--- config.mk ---
export PLATFORM = ihp-sg13g2
export DESIGN_NAME = mem_port_arbiter_flat
export DESIGN_NICKNAME = d
export VERILOG_FILES = /design/src/rtl/mem_port_arbiter_if.sv /design/src/rtl/mem_port_arbiter.sv /design/src/flat_wrapper.sv
export SDC_FILE = /design/constraint.sdc
export NUM_CORES = 1
export LEC_CHECK = 0
export ABC_AREA = 1
export BUFFER_PORTS_ARGS = -buffer_cell sg13g2_buf_2
export CORE_MARGIN = 25
export CORE_UTILIZATION = 45
export DETAILED_ROUTE_END_ITERATION = 10
export PLACE_DENSITY = 0.83
export SLEW_MARGIN = 20
export SYNTH_ARGS = -nofsm -noshare
export SYNTH_HDL_FRONTEND = slang
export SYNTH_SLANG_ARGS = --single-unit
--- constraint.sdc ---
create_clock -name clk -period 1.1 [get_ports clk]
set_clock_uncertainty 0.2 [all_clocks]
set_input_delay 0.22 -clock clk [delete_from_list [all_inputs] [get_ports clk]]
set_output_delay 0.22 -clock clk [all_outputs]
set_load 0.1 [all_outputs]
--- src/rtl/mem_port_arbiter_if.sv ---
// Bundle of the fetch, data and memory-macro signals around mem_port_arbiter.
// slave is the arbiter's view; master is the pipeline/memory side.
interface mem_port_arbiter_if #(
    parameter int ADDR_W = 64,
    parameter int DATA_W = 64
);
    logic              if_req;
    logic [ADDR_W-1:0] if_addr;
    logic              if_gnt;
    logic              if_rvalid;
    logic [DATA_W-1:0] if_rdata;

    logic              d_req;
    logic              d_we;
    logic [ADDR_W-1:0] d_addr;
    logic [DATA_W-1:0] d_wdata;
    logic              d_gnt;
    logic              d_rvalid;
    logic [DATA_W-1:0] d_rdata;

    logic              mem_en;
    logic              mem_we;
    logic [ADDR_W-1:0] mem_addr;
    logic [DATA_W-1:0] mem_wdata;
    logic [DATA_W-1:0] mem_rdata;

    modport slave (
        input  if_req, if_addr, d_req, d_we, d_addr, d_wdata, mem_rdata,
        output if_gnt, if_rvalid, if_rdata, d_gnt, d_rvalid, d_rdata,
               mem_en, mem_we, mem_addr, mem_wdata
    );

    modport master (
        output if_req, if_addr, d_req, d_we, d_addr, d_wdata, mem_rdata,
        input  if_gnt, if_rvalid, if_rdata, d_gnt, d_rvalid, d_rdata,
               mem_en, mem_we, mem_addr, mem_wdata
    );
endinterface

--- src/rtl/mem_port_arbiter.sv ---
// Shares one fixed-latency single-port memory between the fetch and data requesters.
// Define ARB_RR_EN to break simultaneous-request ties round-robin instead of data-first.
module mem_port_arbiter #(
    parameter int ADDR_W  = 64,
    parameter int DATA_W  = 64,
    parameter int MEM_LAT = 2
) (
    input  logic              clk,
    input  logic              rst_n,
    mem_port_arbiter_if.slave bus,
    output logic              busy
);
    typedef enum logic [1:0] {ST_IDLE, ST_ISSUE, ST_WAIT, ST_RESP} state_t;

    localparam logic       OWNER_IF = 1'b0;
    localparam logic       OWNER_D  = 1'b1;
    localparam logic [3:0] LAT_INIT = 4'(MEM_LAT);

    state_t            state_q, state_d;
    logic [3:0]        cnt_q, cnt_d;
    logic              owner_q, owner_d;
    logic              last_q, last_d;
    logic              pick;

    logic              if_gnt_q, if_gnt_d;
    logic              d_gnt_q, d_gnt_d;
    logic              if_rvalid_q, if_rvalid_d;
    logic              d_rvalid_q, d_rvalid_d;
    logic [DATA_W-1:0] if_rdata_q, if_rdata_d;
    logic [DATA_W-1:0] d_rdata_q, d_rdata_d;
    logic              mem_en_q, mem_en_d;
    logic              mem_we_q, mem_we_d;
    logic [ADDR_W-1:0] mem_addr_q, mem_addr_d;
    logic [DATA_W-1:0] mem_wdata_q, mem_wdata_d;
    logic              busy_q, busy_d;

    // A data access belongs to the older instruction, so data wins unless round-robin is on
    always_comb begin
`ifdef ARB_RR_EN
        if (bus.d_req && bus.if_req) begin
            pick = (last_q == OWNER_IF) ? OWNER_D : OWNER_IF;
        end else begin
            pick = bus.d_req ? OWNER_D : OWNER_IF;
        end
`else
        pick = bus.d_req ? OWNER_D : OWNER_IF;
`endif
    end

    always_comb begin
        state_d     = state_q;
        cnt_d       = cnt_q;
        owner_d     = owner_q;
        last_d      = last_q;
        if_gnt_d    = 1'b0;
        d_gnt_d     = 1'b0;
        if_rvalid_d = 1'b0;
        d_rvalid_d  = 1'b0;
        if_rdata_d  = if_rdata_q;
        d_rdata_d   = d_rdata_q;
        mem_en_d    = 1'b0;
        mem_we_d    = mem_we_q;
        mem_addr_d  = mem_addr_q;
        mem_wdata_d = mem_wdata_q;

        case (state_q)
            ST_IDLE, ST_RESP: begin
                if (bus.if_req || bus.d_req) begin
                    state_d  = ST_ISSUE;
                    owner_d  = pick;
                    last_d   = pick;
                    mem_en_d = 1'b1;
                    if (pick == OWNER_D) begin
                        mem_we_d    = bus.d_we;
                        mem_addr_d  = bus.d_addr;
                        mem_wdata_d = bus.d_wdata;
                        d_gnt_d     = 1'b1;
                    end else begin
                        mem_we_d    = 1'b0;
                        mem_addr_d  = bus.if_addr;
                        mem_wdata_d = '0;
                        if_gnt_d    = 1'b1;
                    end
                end else begin
                    state_d = ST_IDLE;
                end
            end
            ST_ISSUE: begin
                cnt_d   = LAT_INIT;
                state_d = ST_WAIT;
            end
            ST_WAIT: begin
                cnt_d = cnt_q - 4'd1;
                // Read data is valid during the last WAIT cycle; stores leave d_rdata alone
                if (cnt_q == 4'd1) begin
                    state_d = ST_RESP;
                    if (owner_q == OWNER_D) begin
                        d_rvalid_d = 1'b1;
                        if (!mem_we_q) begin
                            d_rdata_d = bus.mem_rdata;
                        end
                    end else begin
                        if_rvalid_d = 1'b1;
                        if_rdata_d  = bus.mem_rdata;
                    end
                end
            end
            default: state_d = ST_IDLE;
        endcase

        busy_d = (state_d != ST_IDLE);
    end

    always_ff @(posedge clk or negedge rst_n) begin
        if (!rst_n) begin
            state_q <= ST_IDLE;
        end else begin
            state_q <= state_d;
        end
    end

    always_ff @(posedge clk or negedge rst_n) begin
        if (!rst_n) begin
            cnt_q       <= '0;
            owner_q     <= OWNER_IF;
            last_q      <= OWNER_IF;
            if_gnt_q    <= 1'b0;
            d_gnt_q     <= 1'b0;
            if_rvalid_q <= 1'b0;
            d_rvalid_q  <= 1'b0;
            if_rdata_q  <= '0;
            d_rdata_q   <= '0;
            mem_en_q    <= 1'b0;
            mem_we_q    <= 1'b0;
            mem_addr_q  <= '0;
            mem_wdata_q <= '0;
            busy_q      <= 1'b0;
        end else begin
            cnt_q       <= cnt_d;
            owner_q     <= owner_d;
            last_q      <= last_d;
            if_gnt_q    <= if_gnt_d;
            d_gnt_q     <= d_gnt_d;
            if_rvalid_q <= if_rvalid_d;
            d_rvalid_q  <= d_rvalid_d;
            if_rdata_q  <= if_rdata_d;
            d_rdata_q   <= d_rdata_d;
            mem_en_q    <= mem_en_d;
            mem_we_q    <= mem_we_d;
            mem_addr_q  <= mem_addr_d;
            mem_wdata_q <= mem_wdata_d;
            busy_q      <= busy_d;
        end
    end

    assign bus.if_gnt    = if_gnt_q;
    assign bus.d_gnt     = d_gnt_q;
    assign bus.if_rvalid = if_rvalid_q;
    assign bus.d_rvalid  = d_rvalid_q;
    assign bus.if_rdata  = if_rdata_q;
    assign bus.d_rdata   = d_rdata_q;
    assign bus.mem_en    = mem_en_q;
    assign bus.mem_we    = mem_we_q;
    assign bus.mem_addr  = mem_addr_q;
    assign bus.mem_wdata = mem_wdata_q;
    assign busy          = busy_q;
endmodule
--- src/flat_wrapper.sv ---
// flat-port wrapper written by rule: the top's interface ports become plain ports
module mem_port_arbiter_flat 
#(
    parameter int ADDR_W  = 64,
    parameter int DATA_W  = 64,
    parameter int MEM_LAT = 2
)
  (clk, rst_n, busy, bus_if_req, bus_if_addr, bus_d_req, bus_d_we, bus_d_addr, bus_d_wdata, bus_mem_rdata, bus_if_gnt, bus_if_rvalid, bus_if_rdata, bus_d_gnt, bus_d_rvalid, bus_d_rdata, bus_mem_en, bus_mem_we, bus_mem_addr, bus_mem_wdata);
  mem_port_arbiter_if #(.ADDR_W(ADDR_W), .DATA_W(DATA_W)) bus_i ();
  input  logic clk;
  input  logic rst_n;
  output logic busy;
  input wire logic [$bits(bus_i.if_req)-1:0] bus_if_req;
  input wire logic [$bits(bus_i.if_addr)-1:0] bus_if_addr;
  input wire logic [$bits(bus_i.d_req)-1:0] bus_d_req;
  input wire logic [$bits(bus_i.d_we)-1:0] bus_d_we;
  input wire logic [$bits(bus_i.d_addr)-1:0] bus_d_addr;
  input wire logic [$bits(bus_i.d_wdata)-1:0] bus_d_wdata;
  input wire logic [$bits(bus_i.mem_rdata)-1:0] bus_mem_rdata;
  output wire logic [$bits(bus_i.if_gnt)-1:0] bus_if_gnt;
  output wire logic [$bits(bus_i.if_rvalid)-1:0] bus_if_rvalid;
  output wire logic [$bits(bus_i.if_rdata)-1:0] bus_if_rdata;
  output wire logic [$bits(bus_i.d_gnt)-1:0] bus_d_gnt;
  output wire logic [$bits(bus_i.d_rvalid)-1:0] bus_d_rvalid;
  output wire logic [$bits(bus_i.d_rdata)-1:0] bus_d_rdata;
  output wire logic [$bits(bus_i.mem_en)-1:0] bus_mem_en;
  output wire logic [$bits(bus_i.mem_we)-1:0] bus_mem_we;
  output wire logic [$bits(bus_i.mem_addr)-1:0] bus_mem_addr;
  output wire logic [$bits(bus_i.mem_wdata)-1:0] bus_mem_wdata;
  assign bus_i.if_req = bus_if_req;
  assign bus_i.if_addr = bus_if_addr;
  assign bus_i.d_req = bus_d_req;
  assign bus_i.d_we = bus_d_we;
  assign bus_i.d_addr = bus_d_addr;
  assign bus_i.d_wdata = bus_d_wdata;
  assign bus_i.mem_rdata = bus_mem_rdata;
  assign bus_if_gnt = bus_i.if_gnt;
  assign bus_if_rvalid = bus_i.if_rvalid;
  assign bus_if_rdata = bus_i.if_rdata;
  assign bus_d_gnt = bus_i.d_gnt;
  assign bus_d_rvalid = bus_i.d_rvalid;
  assign bus_d_rdata = bus_i.d_rdata;
  assign bus_mem_en = bus_i.mem_en;
  assign bus_mem_we = bus_i.mem_we;
  assign bus_mem_addr = bus_i.mem_addr;
  assign bus_mem_wdata = bus_i.mem_wdata;
  mem_port_arbiter #(.ADDR_W(ADDR_W), .DATA_W(DATA_W), .MEM_LAT(MEM_LAT)) u_core (.clk(clk), .rst_n(rst_n), .bus(bus_i), .busy(busy));
endmodule
=== After elaboration in Yosys (flattened, before gate mapping) ===
Cells that the tools add are included.

* Add/sub/neg operators: 1
* Eq/ne operators: 4
* Mux-type cells: 22
* Bitwise gates (word level): 2
* Reduce and logical (&&, ||, !) cells: 8

{| class="wikitable"
|+ Operators by type and width
! operator !! count
|-
| 64-bit two-way mux || 2
|-
| 1-bit two-way mux || 17
|-
| 4-bit one-hot mux with 2 select lines || 1
|-
| 2-bit one-hot mux with 3 select lines || 1
|-
| 2-bit equality test, second input constant || 2
|-
| 4-bit by 1-bit equality test with 1-bit output, second input constant || 1
|-
| 4-bit AND reduction || 1
|-
| 2-bit nonzero test || 2
|-
| 4-bit by 1-bit subtractor with 4-bit output, second input constant || 1
|-
| 3-bit AND reduction || 1
|-
| 2-bit by 1-bit equality test with 1-bit output, second input constant || 1
|-
| 2-bit zero test || 1
|-
| 2-bit two-way mux || 1
|-
| 1-bit NOT || 2
|-
| 2-bit AND reduction || 1
|-
| 2-bit OR reduction || 1
|-
| 1-bit logical OR || 1
|}

* Flip-flop bits (word level): 270
* Bits of input ports: 261
* Word-level logic and storage cells: 51

=== Longest topological paths before layout ===
Gate-level depths: netlist of run 1.

* Depth in word-level cells: 4
* Mapped depth: 9
* Mapped depth without buffers: 7

=== Worst setup path before layout of run 1 ===
OpenSTA, ideal clock, no wires.

* Path kind: register to register
* Start point: reg u_core.mem_we_q (netlist: u_core.bus.mem_we)
* End point: reg u_core.d_rdata_q[10] (netlist: u_core.bus.d_rdata[10])
* Arrival time: 0.957 ns
* Data required time: 0.781 ns
* Path slack: -0.175 ns
* Cell stages (with the launch flop): 6
* Path buffers: 2
* Period minus slack after synthesis: 1.275 ns
* Path through: dfrbpq_1 inv_1 buf_1 buf_1 nand3_1 nand2_1

* Word-level cells in the longest chain between the ends: 2

{| class="wikitable"
|+ Ends and longest elaborated chain
! what !! RTL line !! source
|-
| start, declared || mem_port_arbiter.sv:32 || <nowiki>logic mem_we_q, mem_we_d;</nowiki>
|-
| start signal, assigned || mem_port_arbiter.sv:149 || <nowiki>mem_we_q <= mem_we_d;</nowiki>
|-
| 1-bit NOT (no line) || n/a ||
|-
| 4-bit AND reduction (no line) || n/a ||
|-
| end signal, assigned || mem_port_arbiter.sv:147 || <nowiki>d_rdata_q <= d_rdata_d;</nowiki>
|-
| end, declared || mem_port_arbiter.sv:30 || <nowiki>logic [DATA_W-1:0] d_rdata_q, d_rdata_d;</nowiki>
|}

Every way passes these cells.
A chain may end at the register's enable or synchronous reset.

=== Final worst setup path of run 1 ===
* Start point: reg u_core.state_q[1]
* End point: reg u_core.mem_wdata_q[54] (netlist: u_core.bus.mem_wdata[54])

* Word-level cells in the longest chain between the ends: 3
* Elaborated cells on any way between the ends: 4

{| class="wikitable"
|+ Ends and longest elaborated chain
! what !! RTL line !! source
|-
| start, declared || mem_port_arbiter.sv:19 || <nowiki>state_t state_q, state_d;</nowiki>
|-
| start signal, assigned || mem_port_arbiter.sv:118 || <nowiki>state_q <= state_d;</nowiki>
|-
| 2-bit equality test / 2-bit zero test (equally long branches) || mem_port_arbiter.sv:66 || <nowiki>case (state_q)</nowiki>
|-
| 2-bit OR reduction (*) || mem_port_arbiter.sv:66 ||
|-
| 2-bit AND reduction (no line) (*) || n/a ||
|-
| end signal, assigned || mem_port_arbiter.sv:151 || <nowiki>mem_wdata_q <= mem_wdata_d;</nowiki>
|-
| end, declared || mem_port_arbiter.sv:34 || <nowiki>logic [DATA_W-1:0] mem_wdata_q, mem_wdata_d;</nowiki>
|}

Every way passes the cells marked *; elsewhere a longest branch is shown, timed or not.

==> impl_metrics.py, run 1 <==
metrics = {
    "status": {
        "outcome": "finished with violations",
        "violations": "negative setup slack",
    },
    "clocking": {
        "cts-buffers-inserted": 43,
        "clockBufferDepth": 3,
        "cts_tree": "built",
        "h-tree-depth": 3,
        "cts-root-buf": "buf_8",
        "worstSkewPairLatency_ns": 0.30,
        "clkTransAtPathRegs_ns": 0.03,
        "cts_sinks": 270,
    },
    "timing": {
        "layout_worst_path_cycle_share": 1.39,
        "drv_fanout": 0,
        "timing.final.crit_period_ns": 1.53,
        "finalSetupViolCount": 269,
        "hold_violations": 0,
        "slew_headroom": 0.876,
        "setup_ws_ns": -0.426,
        "setup_tns_ns": -70.96,
        "finalMaxSlewViolations": 0,
        "tightest_slew_ns": 0.311,
        "rsz0062_at_grt": "yes",
        "max_freq_ghz": 0.655,
    },
    "floorplan": {
        "well_tap_count": 0,
        "die_area_sq_um": 72700,
        "ios": 524,
        "core_area_sq_um": 47200,
        "dieHeight_microns": 270,
        "rows": 57,
        "die_width_microns": 270,
        "start_util": 0.461,
    },
    "yosys": {
        "syn_nets": 1488,
        "synth_cell_type_count": 19,
        "ys_ff_latch": 270,
        "syn_area_sq_um": 21700,
        "synthesis.yosys.warnings": 1,
        "post_synth_inst_count": 1227,
        "avgSynthCellArea_sq_um": 17.7,
        "yosysSeqAreaShare": 0.609,
    },
    "run": {
        "cap_violations": 0,
    },
    "worst_setup_path": {
        "timing.rr.end": "u_core.bus.mem_wdata[54]",
        "startpoint": "u_core.state_q[1]",
        "r2r-start": "u_core.state_q[1]",
        "cp-endpoint": "u_core.bus.mem_wdata[54]",
        "end_kind": "flip-flop",
        "worstPathRequired_ns": 1.02,
        "cp_max_fo": 8,
        "rr_worst_depth": 9,
        "path_class": "reg -> reg",
        "worstSetupStartpointType": "flip-flop",
        "critPathArrivalTime_ns": 1.44,
        "r2r_slack_ns": -0.43,
    },
    "finish": {
        "n_antenna_cell": 0,
        "mostFrequentLayoutCells": "buf_2, buf_8, o21ai_1",
        "fin_nets": 2567,
        "area_growth_pct": 103,
        "drive_above_1_share": 0.542,
        "mostFrequentLayoutCell": "buf_2",
        "finalInstanceArea_sq_um": 44100,
    },
    "route": {
        "vias_per_cell": 7.05,
        "drt-initial-drc-count": 2239,
        "routedWlPerCell_microns": 50.8,
        "routedLengthmetal2_microns": 56300,
        "firstDrtPassIters": 5,
        "wl_metal4_microns": 19200,
        "drt_wl_total_microns": 117000,
        "drcViolationCount": 0,
        "ant_nets": 0,
        "route.metal3.wl_microns": 41700,
        "vias": 16300,
    },
    "place": {
        "io_buffers": 523,
        "dp_hpwl_microns": 51900,
        "gp_congestion": 0.638,
        "placed_cell_area_sq_um": 28500,
    },
    "global_routing": {
        "grtUsagemetal4": 0.0383,
        "grt.total_usage": 0.162,
        "grt_pass1_wl_microns": 129000,
        "busiest_layer": "Metal2",
        "grt_start_max_net_pins": 9,
        "use_metal3": 0.203,
        "grt_pass1_vias": 14100,
        "overflow": 0,
        "grt_antenna_before_repair": 0,
        "gr-usage-metal2": 0.435,
    },
    "power": {
        "ir_worst_vdd_v": 0.0406,
        "leakagePower_nw": 981,
        "p_per_area_nw_per_um2": 1710,
    },
    "hold_path": {
        "hold_depth": 3,
        "hold_class": "in -> reg",
    },
}
[registers in the layout (all words and copies together) (netlist names), 2 cells and up]
signal and count:
u_core.state_q 2, u_core.bus.if_rdata 64, u_core.bus.mem_addr 64, u_core.bus.d_rdata 64
u_core.cnt_q 4, u_core.bus.mem_wdata 64
[metal layers]
| metal | vias up | share of wire |
|---|---|---|
| Metal3 | 1781 | 0.36 |
| Metal2 | 8204 | 0.48 |
| Metal4 | 35 | 0.16 |
| Metal1 | 6283 | - |
| Metal5 | - | 0.0022 |
[per-stage QoR]
| step | util | hold WS, ns | power, mW | setup slack, ns | cells |
|---|---|---|---|---|---|
| floorplan | - | 0.0819 | 40.9 | -0.0679 | 1227 |
| detailed placement | 0.604 | 0.0765 | 47.6 | -0.450 | 1917 |
| global route | 0.934 | -0.0118 | 76.6 | -0.521 | 2311 |
| global placement | 0.603 | 0.0736 | 47.0 | -0.213 | 1910 |
| CTS | 0.826 | 0.000232 | 64.8 | -0.183 | 2209 |
| finish | 0.934 | 0.0203 | 75.4 | -0.426 | 2311 |
[synth_stat cells]
library cell / instances / area [sq um]
nor3_2: 1 / 16.3
buf_16: 10 / 454
nor2_2: 2 / 21.8
nand2b_1: 64 / 581
buf_8: 14 / 330
buf_2: 22 / 200
nor2_1: 7 / 50.8
dfrbpq_1: 270 / 13200
a21o_1: 1 / 12.7
buf_4: 11 / 160
nand2_2: 91 / 991
buf_1: 22 / 160
and3_1: 1 / 12.7
inv_2: 2 / 14.5
nand2_1: 237 / 1720
o21ai_1: 262 / 2380
inv_1: 141 / 767
nand3_1: 68 / 617
nand4_1: 1 / 10.9
[cell families after synthesis]
logic type | after synthesis | synth area share
AOI/OAI and AO/OA | 263 | 0.110
DFF | 270 | 0.609
and+or+nand+nor | 472 | 0.185
buffers and inverters | 222 | 0.0960
[worst min path at each step]
stage | start | endpoint | slack [ns]
finish | bus_d_addr[54] | u_core.bus.mem_addr[54] | 0.02
global route | bus_d_addr[54] | u_core.bus.mem_addr[54] | -0.01
CTS | bus_if_addr[43] | u_core.bus.mem_addr[43] | 0.0002
detailed placement | u_core.bus.d_rdata[16] | u_core.bus.d_rdata[16] | 0.08
global placement | u_core.bus.d_rdata[1] | u_core.bus.d_rdata[1] | 0.07
floorplan | u_core.cnt_q[2] | u_core.cnt_q[2] | 0.08
[layout make-up]
| class | instances | area (sq um) |
|---|---|---|
| Timing Repair Buffer | 1113 | 20700 |
| Clock inverter | 1 | 7.26 |
| Fill cell | 688 | 3110 |
| Sequential cell | 270 | 13700 |
| Clock buffer | 49 | 2030 |
| Inverter | 143 | 806 |
| Multi-Input combinational cell | 735 | 6880 |
[critical path: stages, from the launching register on]
cell and delay, ns:
dfrbpq_2 0.19, inv_2 0.03, nor2_2 0.09, nor2_2 0.07, o21ai_1 0.14, buf_4 0.21, buf_1 0.13, buf_16 0.11
nand2_2 0.06, o21ai_1 0.11
[timing repair]
item,in CTS,in global routing
pin swaps,25,79
hold endpoints to repair,254,2
endpoints found under the setup margin,525,506
hold buffers,233,2
gates resized for setup,656,534
setup buffers,11,110
[report_power, final]
part           internal [mW]  switching, mW
Combinational           17.4           24.4
Clock                   5.88           3.55
Sequential              20.2           3.93
Total                   43.5           31.9
Power figures use the tool's default switching activity.
==> run 2: changes to the inputs <==
Settings changed: GPL_TIMING_DRIVEN set to 0.
==> run 2 against run 1 <==
The run still ends with negative setup slack unresolved. Register-to-register slack worse by 0.09 ns. Non-clock buffer count up 3. Global-route usage rose by 1.3 points. Die area is the same. Worst setup slack got worse by 0.086 ns. Hold slack lost 0.019 ns. Clock power barely moved. Largest cell class unchanged. Design area increased by 1.0%. Routed wire length is 5.5% higher. Highest routed layer unchanged. Sequential cell count unchanged. Sequential power hardly changed. Largest power group unchanged.
==> impl_metrics.py, run 2 (synthesis gave the netlist of run 1 again) <==
metrics = {
    "status": {
        "outcome": "finished with violations",
        "violations": "negative setup slack",
    },
    "timing": {
        "drv_fanout": 0,
        "setup_ws_ns": -0.512,
        "slew_headroom": 0.868,
        "tightest_slew_ns": 0.331,
        "rsz0062_at_grt": "yes",
        "finalSetupViolCount": 369,
        "layout_worst_path_cycle_share": 1.47,
        "finalMaxSlewViolations": 0,
        "timing.final.crit_period_ns": 1.61,
        "max_freq_ghz": 0.620,
        "hold_violations": 0,
    },
    "route": {
        "drcViolationCount": 0,
        "ant_nets": 0,
        "firstDrtPassIters": 5,
        "wl_metal4_microns": 24400,
        "route.metal3.wl_microns": 43800,
        "drt_wl_total_microns": 124000,
        "routedWlPerCell_microns": 53.5,
        "vias": 16700,
        "routedLengthmetal2_microns": 55500,
        "vias_per_cell": 7.21,
        "drt-initial-drc-count": 2431,
    },
    "global_routing": {
        "grt.total_usage": 0.175,
        "grt_start_max_net_pins": 11,
        "grt_pass1_vias": 14300,
        "grt_pass1_wl_microns": 138000,
        "grt_antenna_before_repair": 1,
        "overflow": 0,
    },
    "floorplan": {
        "die_width_microns": 270,
        "ios": 524,
        "rows": 57,
        "die_area_sq_um": 72700,
        "well_tap_count": 0,
        "core_area_sq_um": 47200,
        "dieHeight_microns": 270,
        "start_util": 0.461,
    },
    "worst_setup_path": {
        "end_kind": "flip-flop",
        "path_class": "reg -> reg",
        "critPathArrivalTime_ns": 1.56,
        "worstPathRequired_ns": 1.05,
        "cp_max_fo": 8,
        "worstSetupStartpointType": "flip-flop",
    },
    "place": {
        "pre_cts_slack_ns": -1.22,
        "io_buffers": 523,
        "placed_cell_area_sq_um": 27400,
        "dp_hpwl_microns": 54500,
        "gp_congestion": 0.627,
    },
    "clocking": {
        "cts_tree": "built",
        "h-tree-depth": 3,
        "cts-root-buf": "buf_8",
        "cts-buffers-inserted": 43,
        "clkTransAtPathRegs_ns": 0.03,
        "worstSkewPairLatency_ns": 0.31,
        "cts_sinks": 270,
        "clockBufferDepth": 3,
    },
    "finish": {
        "fin_nets": 2570,
        "mostFrequentLayoutCells": "buf_2, o21ai_1, buf_8",
        "fillers": 707,
        "area_growth_pct": 105,
        "drive_above_1_share": 0.532,
        "finalInstanceArea_sq_um": 44500,
        "mostFrequentLayoutCell": "buf_2",
    },
    "run": {
        "cap_violations": 0,
    },
    "power": {
        "ir_worst_vdd_v": 0.0763,
        "leakagePower_nw": 951,
        "p_per_area_nw_per_um2": 1740,
    },
    "hold_path": {
        "hold_class": "in -> reg",
    },
}
## run 2: cell types whose count changed in the layout (fill, tap and decap cells not counted), sizes merged
cell / change
buf: +4
antennanp: +1
dlygate4sd3: -1
## run 2: cell type report
cell class | count | area [sq um] | area share
Inverter | 143 | 807 | 0.0181
Antenna cell | 1 | 5.44 | 0.000122
Timing Repair Buffer | 1046 | 19200 | 0.432
Sequential cell | 270 | 13700 | 0.307
Clock inverter | 1 | 7.26 | 0.000163
Multi-Input combinational cell | 735 | 6760 | 0.152
Clock buffer | 49 | 2030 | 0.0455
Buffer | 70 | 1990 | 0.0446
## run 2: what timing repair did
action	4_1_cts	5_1_grt
hold buffers	233	1
pin swaps	103	71
gates resized for setup	918	454
setup buffers	57	117
endpoints found under the hold margin	254	1
endpoints found under the setup margin	707	557
## run 2: worst max-delay path, cell delays in order, from the launching register on
cell and delay [ns]:
dfrbpq_2 0.19, inv_2 0.03, nor2_2 0.11, nor2_2 0.09, o21ai_1 0.11, buf_8 0.15
buf_16 0.08, buf_16 0.09, buf_16 0.08, buf_16 0.08, buf_1 0.08, nand2_2 0.07
o21ai_1 0.08
## run 2: final timing paths
| path | from | end | slack (ns) | depth (start not counted) |
|---|---|---|---|---|
| worst min register to register | u_core.bus.mem_wdata[5] | u_core.bus.mem_wdata[5] | 0.11 | 2 |
| max in group asynchronous | rst_n | u_core.bus.mem_addr[6] | -0.08 | 4 |
| worst min-delay path | bus_d_addr[53] | u_core.bus.mem_addr[53] | 0.002 | 3 |
| worst max register to register | u_core.state_q[1] | u_core.bus.mem_wdata[26] | -0.51 | 12 |
| min in group asynchronous | rst_n | u_core.bus.mem_addr[44] | 0.16 | 2 |
| worst max-delay path | u_core.state_q[1] | u_core.bus.mem_wdata[26] | -0.51 | 12 |
## run 2: per-stage QoR
step | hold WS (ns) | std cells | utilization | TNS [ns] | power [mW]
global route | 0.00112 | 2315 | 0.944 | -118.14 | 78.5
floorplan | 0.0819 | 1227 | - | -6.74 | 40.9
detailed placement | 0.0776 | 1872 | 0.580 | -301.09 | 47.5
CTS | -0.0797 | 2204 | 0.864 | -66.91 | 67.8
finish | 0.00152 | 2315 | 0.944 | -103.77 | 77.3
global placement | 0.0749 | 1750 | 0.561 | -782.12 | 46.7
## run 2: routing by layer
| layer | track usage | up-vias | part of all wire |
|---|---|---|---|
| Metal4 | 0.0534 | 66 | 0.20 |
| Metal1 | - | 6285 | - |
| Metal5 | 0 | - | 0.0023 |
| Metal2 | 0.459 | 8265 | 0.45 |
| Metal3 | 0.220 | 2086 | 0.35 |
## run 2: where the power goes
group / internal (mW) / total [mW] / switching (mW)
Clock: 5.88 / 9.42 / 3.54
Combinational: 18.8 / 43.9 / 25.1
Sequential: 20.2 / 24.1 / 3.82
Total: 44.9 / 77.3 / 32.4
==> run 3: changes to the inputs <==
Settings changed: SETUP_SLACK_MARGIN set to 0.1.
==> run 3 against run 2 <==
The run now fails in 4_1_cts. Area after synthesis stayed put. Synthesized cell count stayed put.
==> impl_metrics.py, run 3 <==
metrics = {
    "status": {
        "outcome": "did not finish",
        "stop_stage": "4_1_cts",
        "tool.error": "[ERROR DPL-0038] Utilization greater than 100%, impossible to legalize",
    },
    "clocking": {
        "cts_sinks": 270,
        "holdBufCountCts": 227,
        "cts-root-buf": "buf_8",
        "cts_setup_buffers": 279,
        "cts_resized": 1342,
        "cts-buffers-inserted": 43,
        "clockBufferDepth": 3,
        "h-tree-depth": 3,
    },
    "floorplan": {
        "start_util": 0.461,
        "die_width_microns": 270,
        "dieHeight_microns": 270,
        "ios": 524,
        "rows": 57,
    },
    "yosys": {
        "syn_area_sq_um": 21700,
        "synth_common_cells": "dfrbpq_1, o21ai_1, nand2_1",
        "syn_nets": 1488,
        "synth_top_area_frac": 0.609,
        "synth_area_leaders": "dfrbpq_1, o21ai_1, nand2_1",
        "ys_ff_latch": 270,
        "synth_cell_type_count": 19,
        "yosysMostFrequentCell": "dfrbpq_1",
        "synthesis.yosys.warnings": 1,
        "yosys.area.top_type": "dfrbpq_1",
        "synth_ff_type": "dfrbpq_1",
        "post_synth_inst_count": 1227,
        "yosysSeqAreaShare": 0.609,
        "avgSynthCellArea_sq_um": 17.7,
    },
    "place": {
        "gp_congestion": 0.636,
        "dp_hpwl_microns": 56100,
        "io_buffers": 523,
    },
}
run 3: cell counts after synthesis:
No cell type changed its count.
run 3: cell families after synthesis:
kind of cell | share of synthesized area
and+or+nand+nor | 0.185
buffers and inverters | 0.0960
DFF | 0.609
AOI/OAI and AO/OA | 0.110
run 3: metrics by stage:
step / util / area (sq um) / setup slack (ns) / cells / TNS, ns
after detailed placement: 0.600 / 28300 / -1.17 / 1875 / -297.99
after global placement: 0.581 / 27400 / -2.89 / 1750 / -785.89
after floorplan: - / 22600 / -0.0671 / 1227 / -6.65
==> run 4: changes to the inputs <==
Settings changed: CORE_UTILIZATION 45 to 40, PLACE_DENSITY 0.83 to unset, PLACE_DENSITY_LB_ADDON set to 0.15, SETUP_SLACK_MARGIN 0.1 to unset.
Clock period 1.1 ns to 1.43 ns, I/O delays scaled along.
==> run 4 against run 3 <==
The flow now finishes without violations.
==> impl_metrics.py, run 4 (synthesis gave the netlist of run 1 again) <==
metrics = {
    "clocking": {
        "clkTransAtPathRegs_ns": 0.03,
        "cts-buffers-inserted": 43,
        "worstSkewPairLatency_ns": 0.31,
        "cts-root-buf": "buf_8",
        "clockBufferDepth": 3,
        "cts_tree": "built",
        "cts_sinks": 270,
        "h-tree-depth": 3,
    },
    "floorplan": {
        "die_width_microns": 283,
        "dieHeight_microns": 283,
        "well_tap_count": 0,
        "start_util": 0.406,
        "ios": 524,
        "die_area_sq_um": 80100,
        "rows": 61,
        "core_area_sq_um": 53600,
    },
    "route": {
        "vias_per_cell": 5.52,
        "routedWlPerCell_microns": 32.3,
        "wl_metal4_microns": 1850,
        "routedLengthmetal2_microns": 35700,
        "drt_wl_total_microns": 68100,
        "ant_nets": 0,
        "firstDrtPassIters": 5,
        "drcViolationCount": 0,
        "route.metal3.wl_microns": 30500,
        "drt-initial-drc-count": 694,
        "vias": 11600,
    },
    "power": {
        "ir_worst_vdd_v": 0.0237,
        "internal_power_mw": 25.1,
        "switching_share": 0.440,
        "p_clk_frac": 0.152,
        "switchingPower_mw": 19.7,
        "p_per_area_nw_per_um2": 1340,
        "seqPwrFrac": 0.361,
        "p_comb_frac": 0.487,
        "leakagePower_nw": 1600,
    },
    "worst_setup_path": {
        "critPathArrivalTime_ns": 1.37,
        "rr_worst_depth": 11,
        "r2r_slack_ns": 0.05,
        "cp_max_fo": 8,
        "r2r-start": "u_core.state_q[1]",
        "worstSetupStartpointType": "flip-flop",
        "worstPathRequired_ns": 1.42,
        "end_kind": "flip-flop",
        "startpoint": "u_core.state_q[1]",
        "cp-endpoint": "u_core.bus.d_rdata[30]",
        "path_class": "reg -> reg",
        "timing.rr.end": "u_core.bus.d_rdata[30]",
    },
    "timing": {
        "setup_ws_ns": 0.0505,
        "rsz0062_at_grt": "yes",
        "slew_headroom": 0.899,
        "drv_fanout": 0,
        "hold_violations": 0,
        "layout_worst_path_cycle_share": 0.965,
        "finalMaxSlewViolations": 0,
        "max_freq_ghz": 0.725,
        "timing.final.crit_period_ns": 1.38,
        "tightest_slew_ns": 0.253,
        "finalSetupViolCount": 0,
        "whs_ns": 0.0265,
    },
    "finish": {
        "drive_above_1_share": 0.384,
        "mostFrequentLayoutCell": "buf_2",
        "fin_nets": 2364,
        "area_growth_pct": 53.8,
        "mostFrequentLayoutCells": "buf_2, dfrbpq_1, o21ai_1",
        "n_antenna_cell": 0,
    },
    "hold_path": {
        "hold_class": "in -> reg",
    },
    "place": {
        "gp_congestion": 0.623,
        "dp_hpwl_microns": 53300,
        "io_buffers": 523,
        "pre_cts_slack_ns": -0.826,
    },
    "global_routing": {
        "grt_start_max_net_pins": 11,
        "grt.total_usage": 0.106,
        "grt_antenna_before_repair": 0,
        "overflow": 0,
        "grt_pass1_wl_microns": 96200,
        "grt_pass1_vias": 12200,
    },
    "run": {
        "cap_violations": 0,
    },
    "status": {
        "outcome": "completed",
    },
}
-- run 4: how the worst min path moves through the flow --
stage                     slack [ns]  cells after the start              startpoint                 endpoint
after floorplan                 0.08                      2         u_core.cnt_q[2]          u_core.cnt_q[2]
after global placement          0.07                      2  u_core.bus.d_rdata[60]   u_core.bus.d_rdata[60]
after detailed placement        0.08                      2  u_core.bus.d_rdata[35]   u_core.bus.d_rdata[35]
after CTS                     0.0008                      3           bus_d_addr[0]   u_core.bus.mem_addr[0]
after global routing           0.005                      3          bus_d_addr[42]  u_core.bus.mem_addr[42]
final                           0.03                      3          bus_d_addr[42]  u_core.bus.mem_addr[42]
-- run 4: metrics by stage --
step           utilization  total power [mW]  instances  setup TNS (ns)  area [sq um]
2_1_floorplan            -              31.4       1227               0         21700
3_3_place_gp         0.494              36.1       1750         -702.78         26500
3_5_place_dp         0.511              36.5       1875         -162.13         27400
4_1_cts              0.608              44.1       2093               0         32600
5_1_grt              0.624              46.3       2108          -0.303         33400
6_report             0.624              44.8       2108               0         33400
-- run 4: final cells by class --
type / count / area, sq um
plain buffers: 78 / 1490
clock buffers: 49 / 2030
clock inverters: 1 / 7.26
fillers: 2637 / 20200
inverters: 143 / 784
multi-input cells: 735 / 6420
flip-flops and latches: 270 / 13200
repair buffers: 832 / 9450
-- run 4: power groups by stage --
stage	logic, mW	clock network, mW	registers (mW)
2_1_floorplan	3.91	0	27.5
3_3_place_gp	19.8	0	16.2
3_5_place_dp	20.3	0	16.2
4_1_cts	21.1	6.88	16.1
5_1_grt	22.7	7.16	16.4
6_report	21.8	6.82	16.2
-- run 4: worst max-delay path, stage by stage, from the launching register on --
cell and delay, ns:
dfrbpq_2 0.19, inv_2 0.03, nor2_2 0.10, buf_1 0.11, inv_2 0.04, nor3_2 0.13
buf_8 0.11, buf_16 0.08, buf_16 0.07, buf_16 0.07, nand3_1 0.09, nand2_1 0.05
-- run 4: per-layer routing --
metal / part of all wire / vias to the layer above / track usage
Metal5: 0.000059 / - / 0
Metal4: 0.027 / 2 / 0.00282
Metal3: 0.45 / 226 / 0.170
Metal2: 0.53 / 5527 / 0.260
Metal1: - / 5879 / -
-- run 4: timing repair --
action | 4_1_cts | 5_1_grt
hold buffers | 160 | 3
pin swaps | 3 | 29
setup buffers | 10 | 11
setup endpoints to repair | 319 | 232
gates resized for setup | 113 | 70
endpoints found under the hold margin | 224 | 3
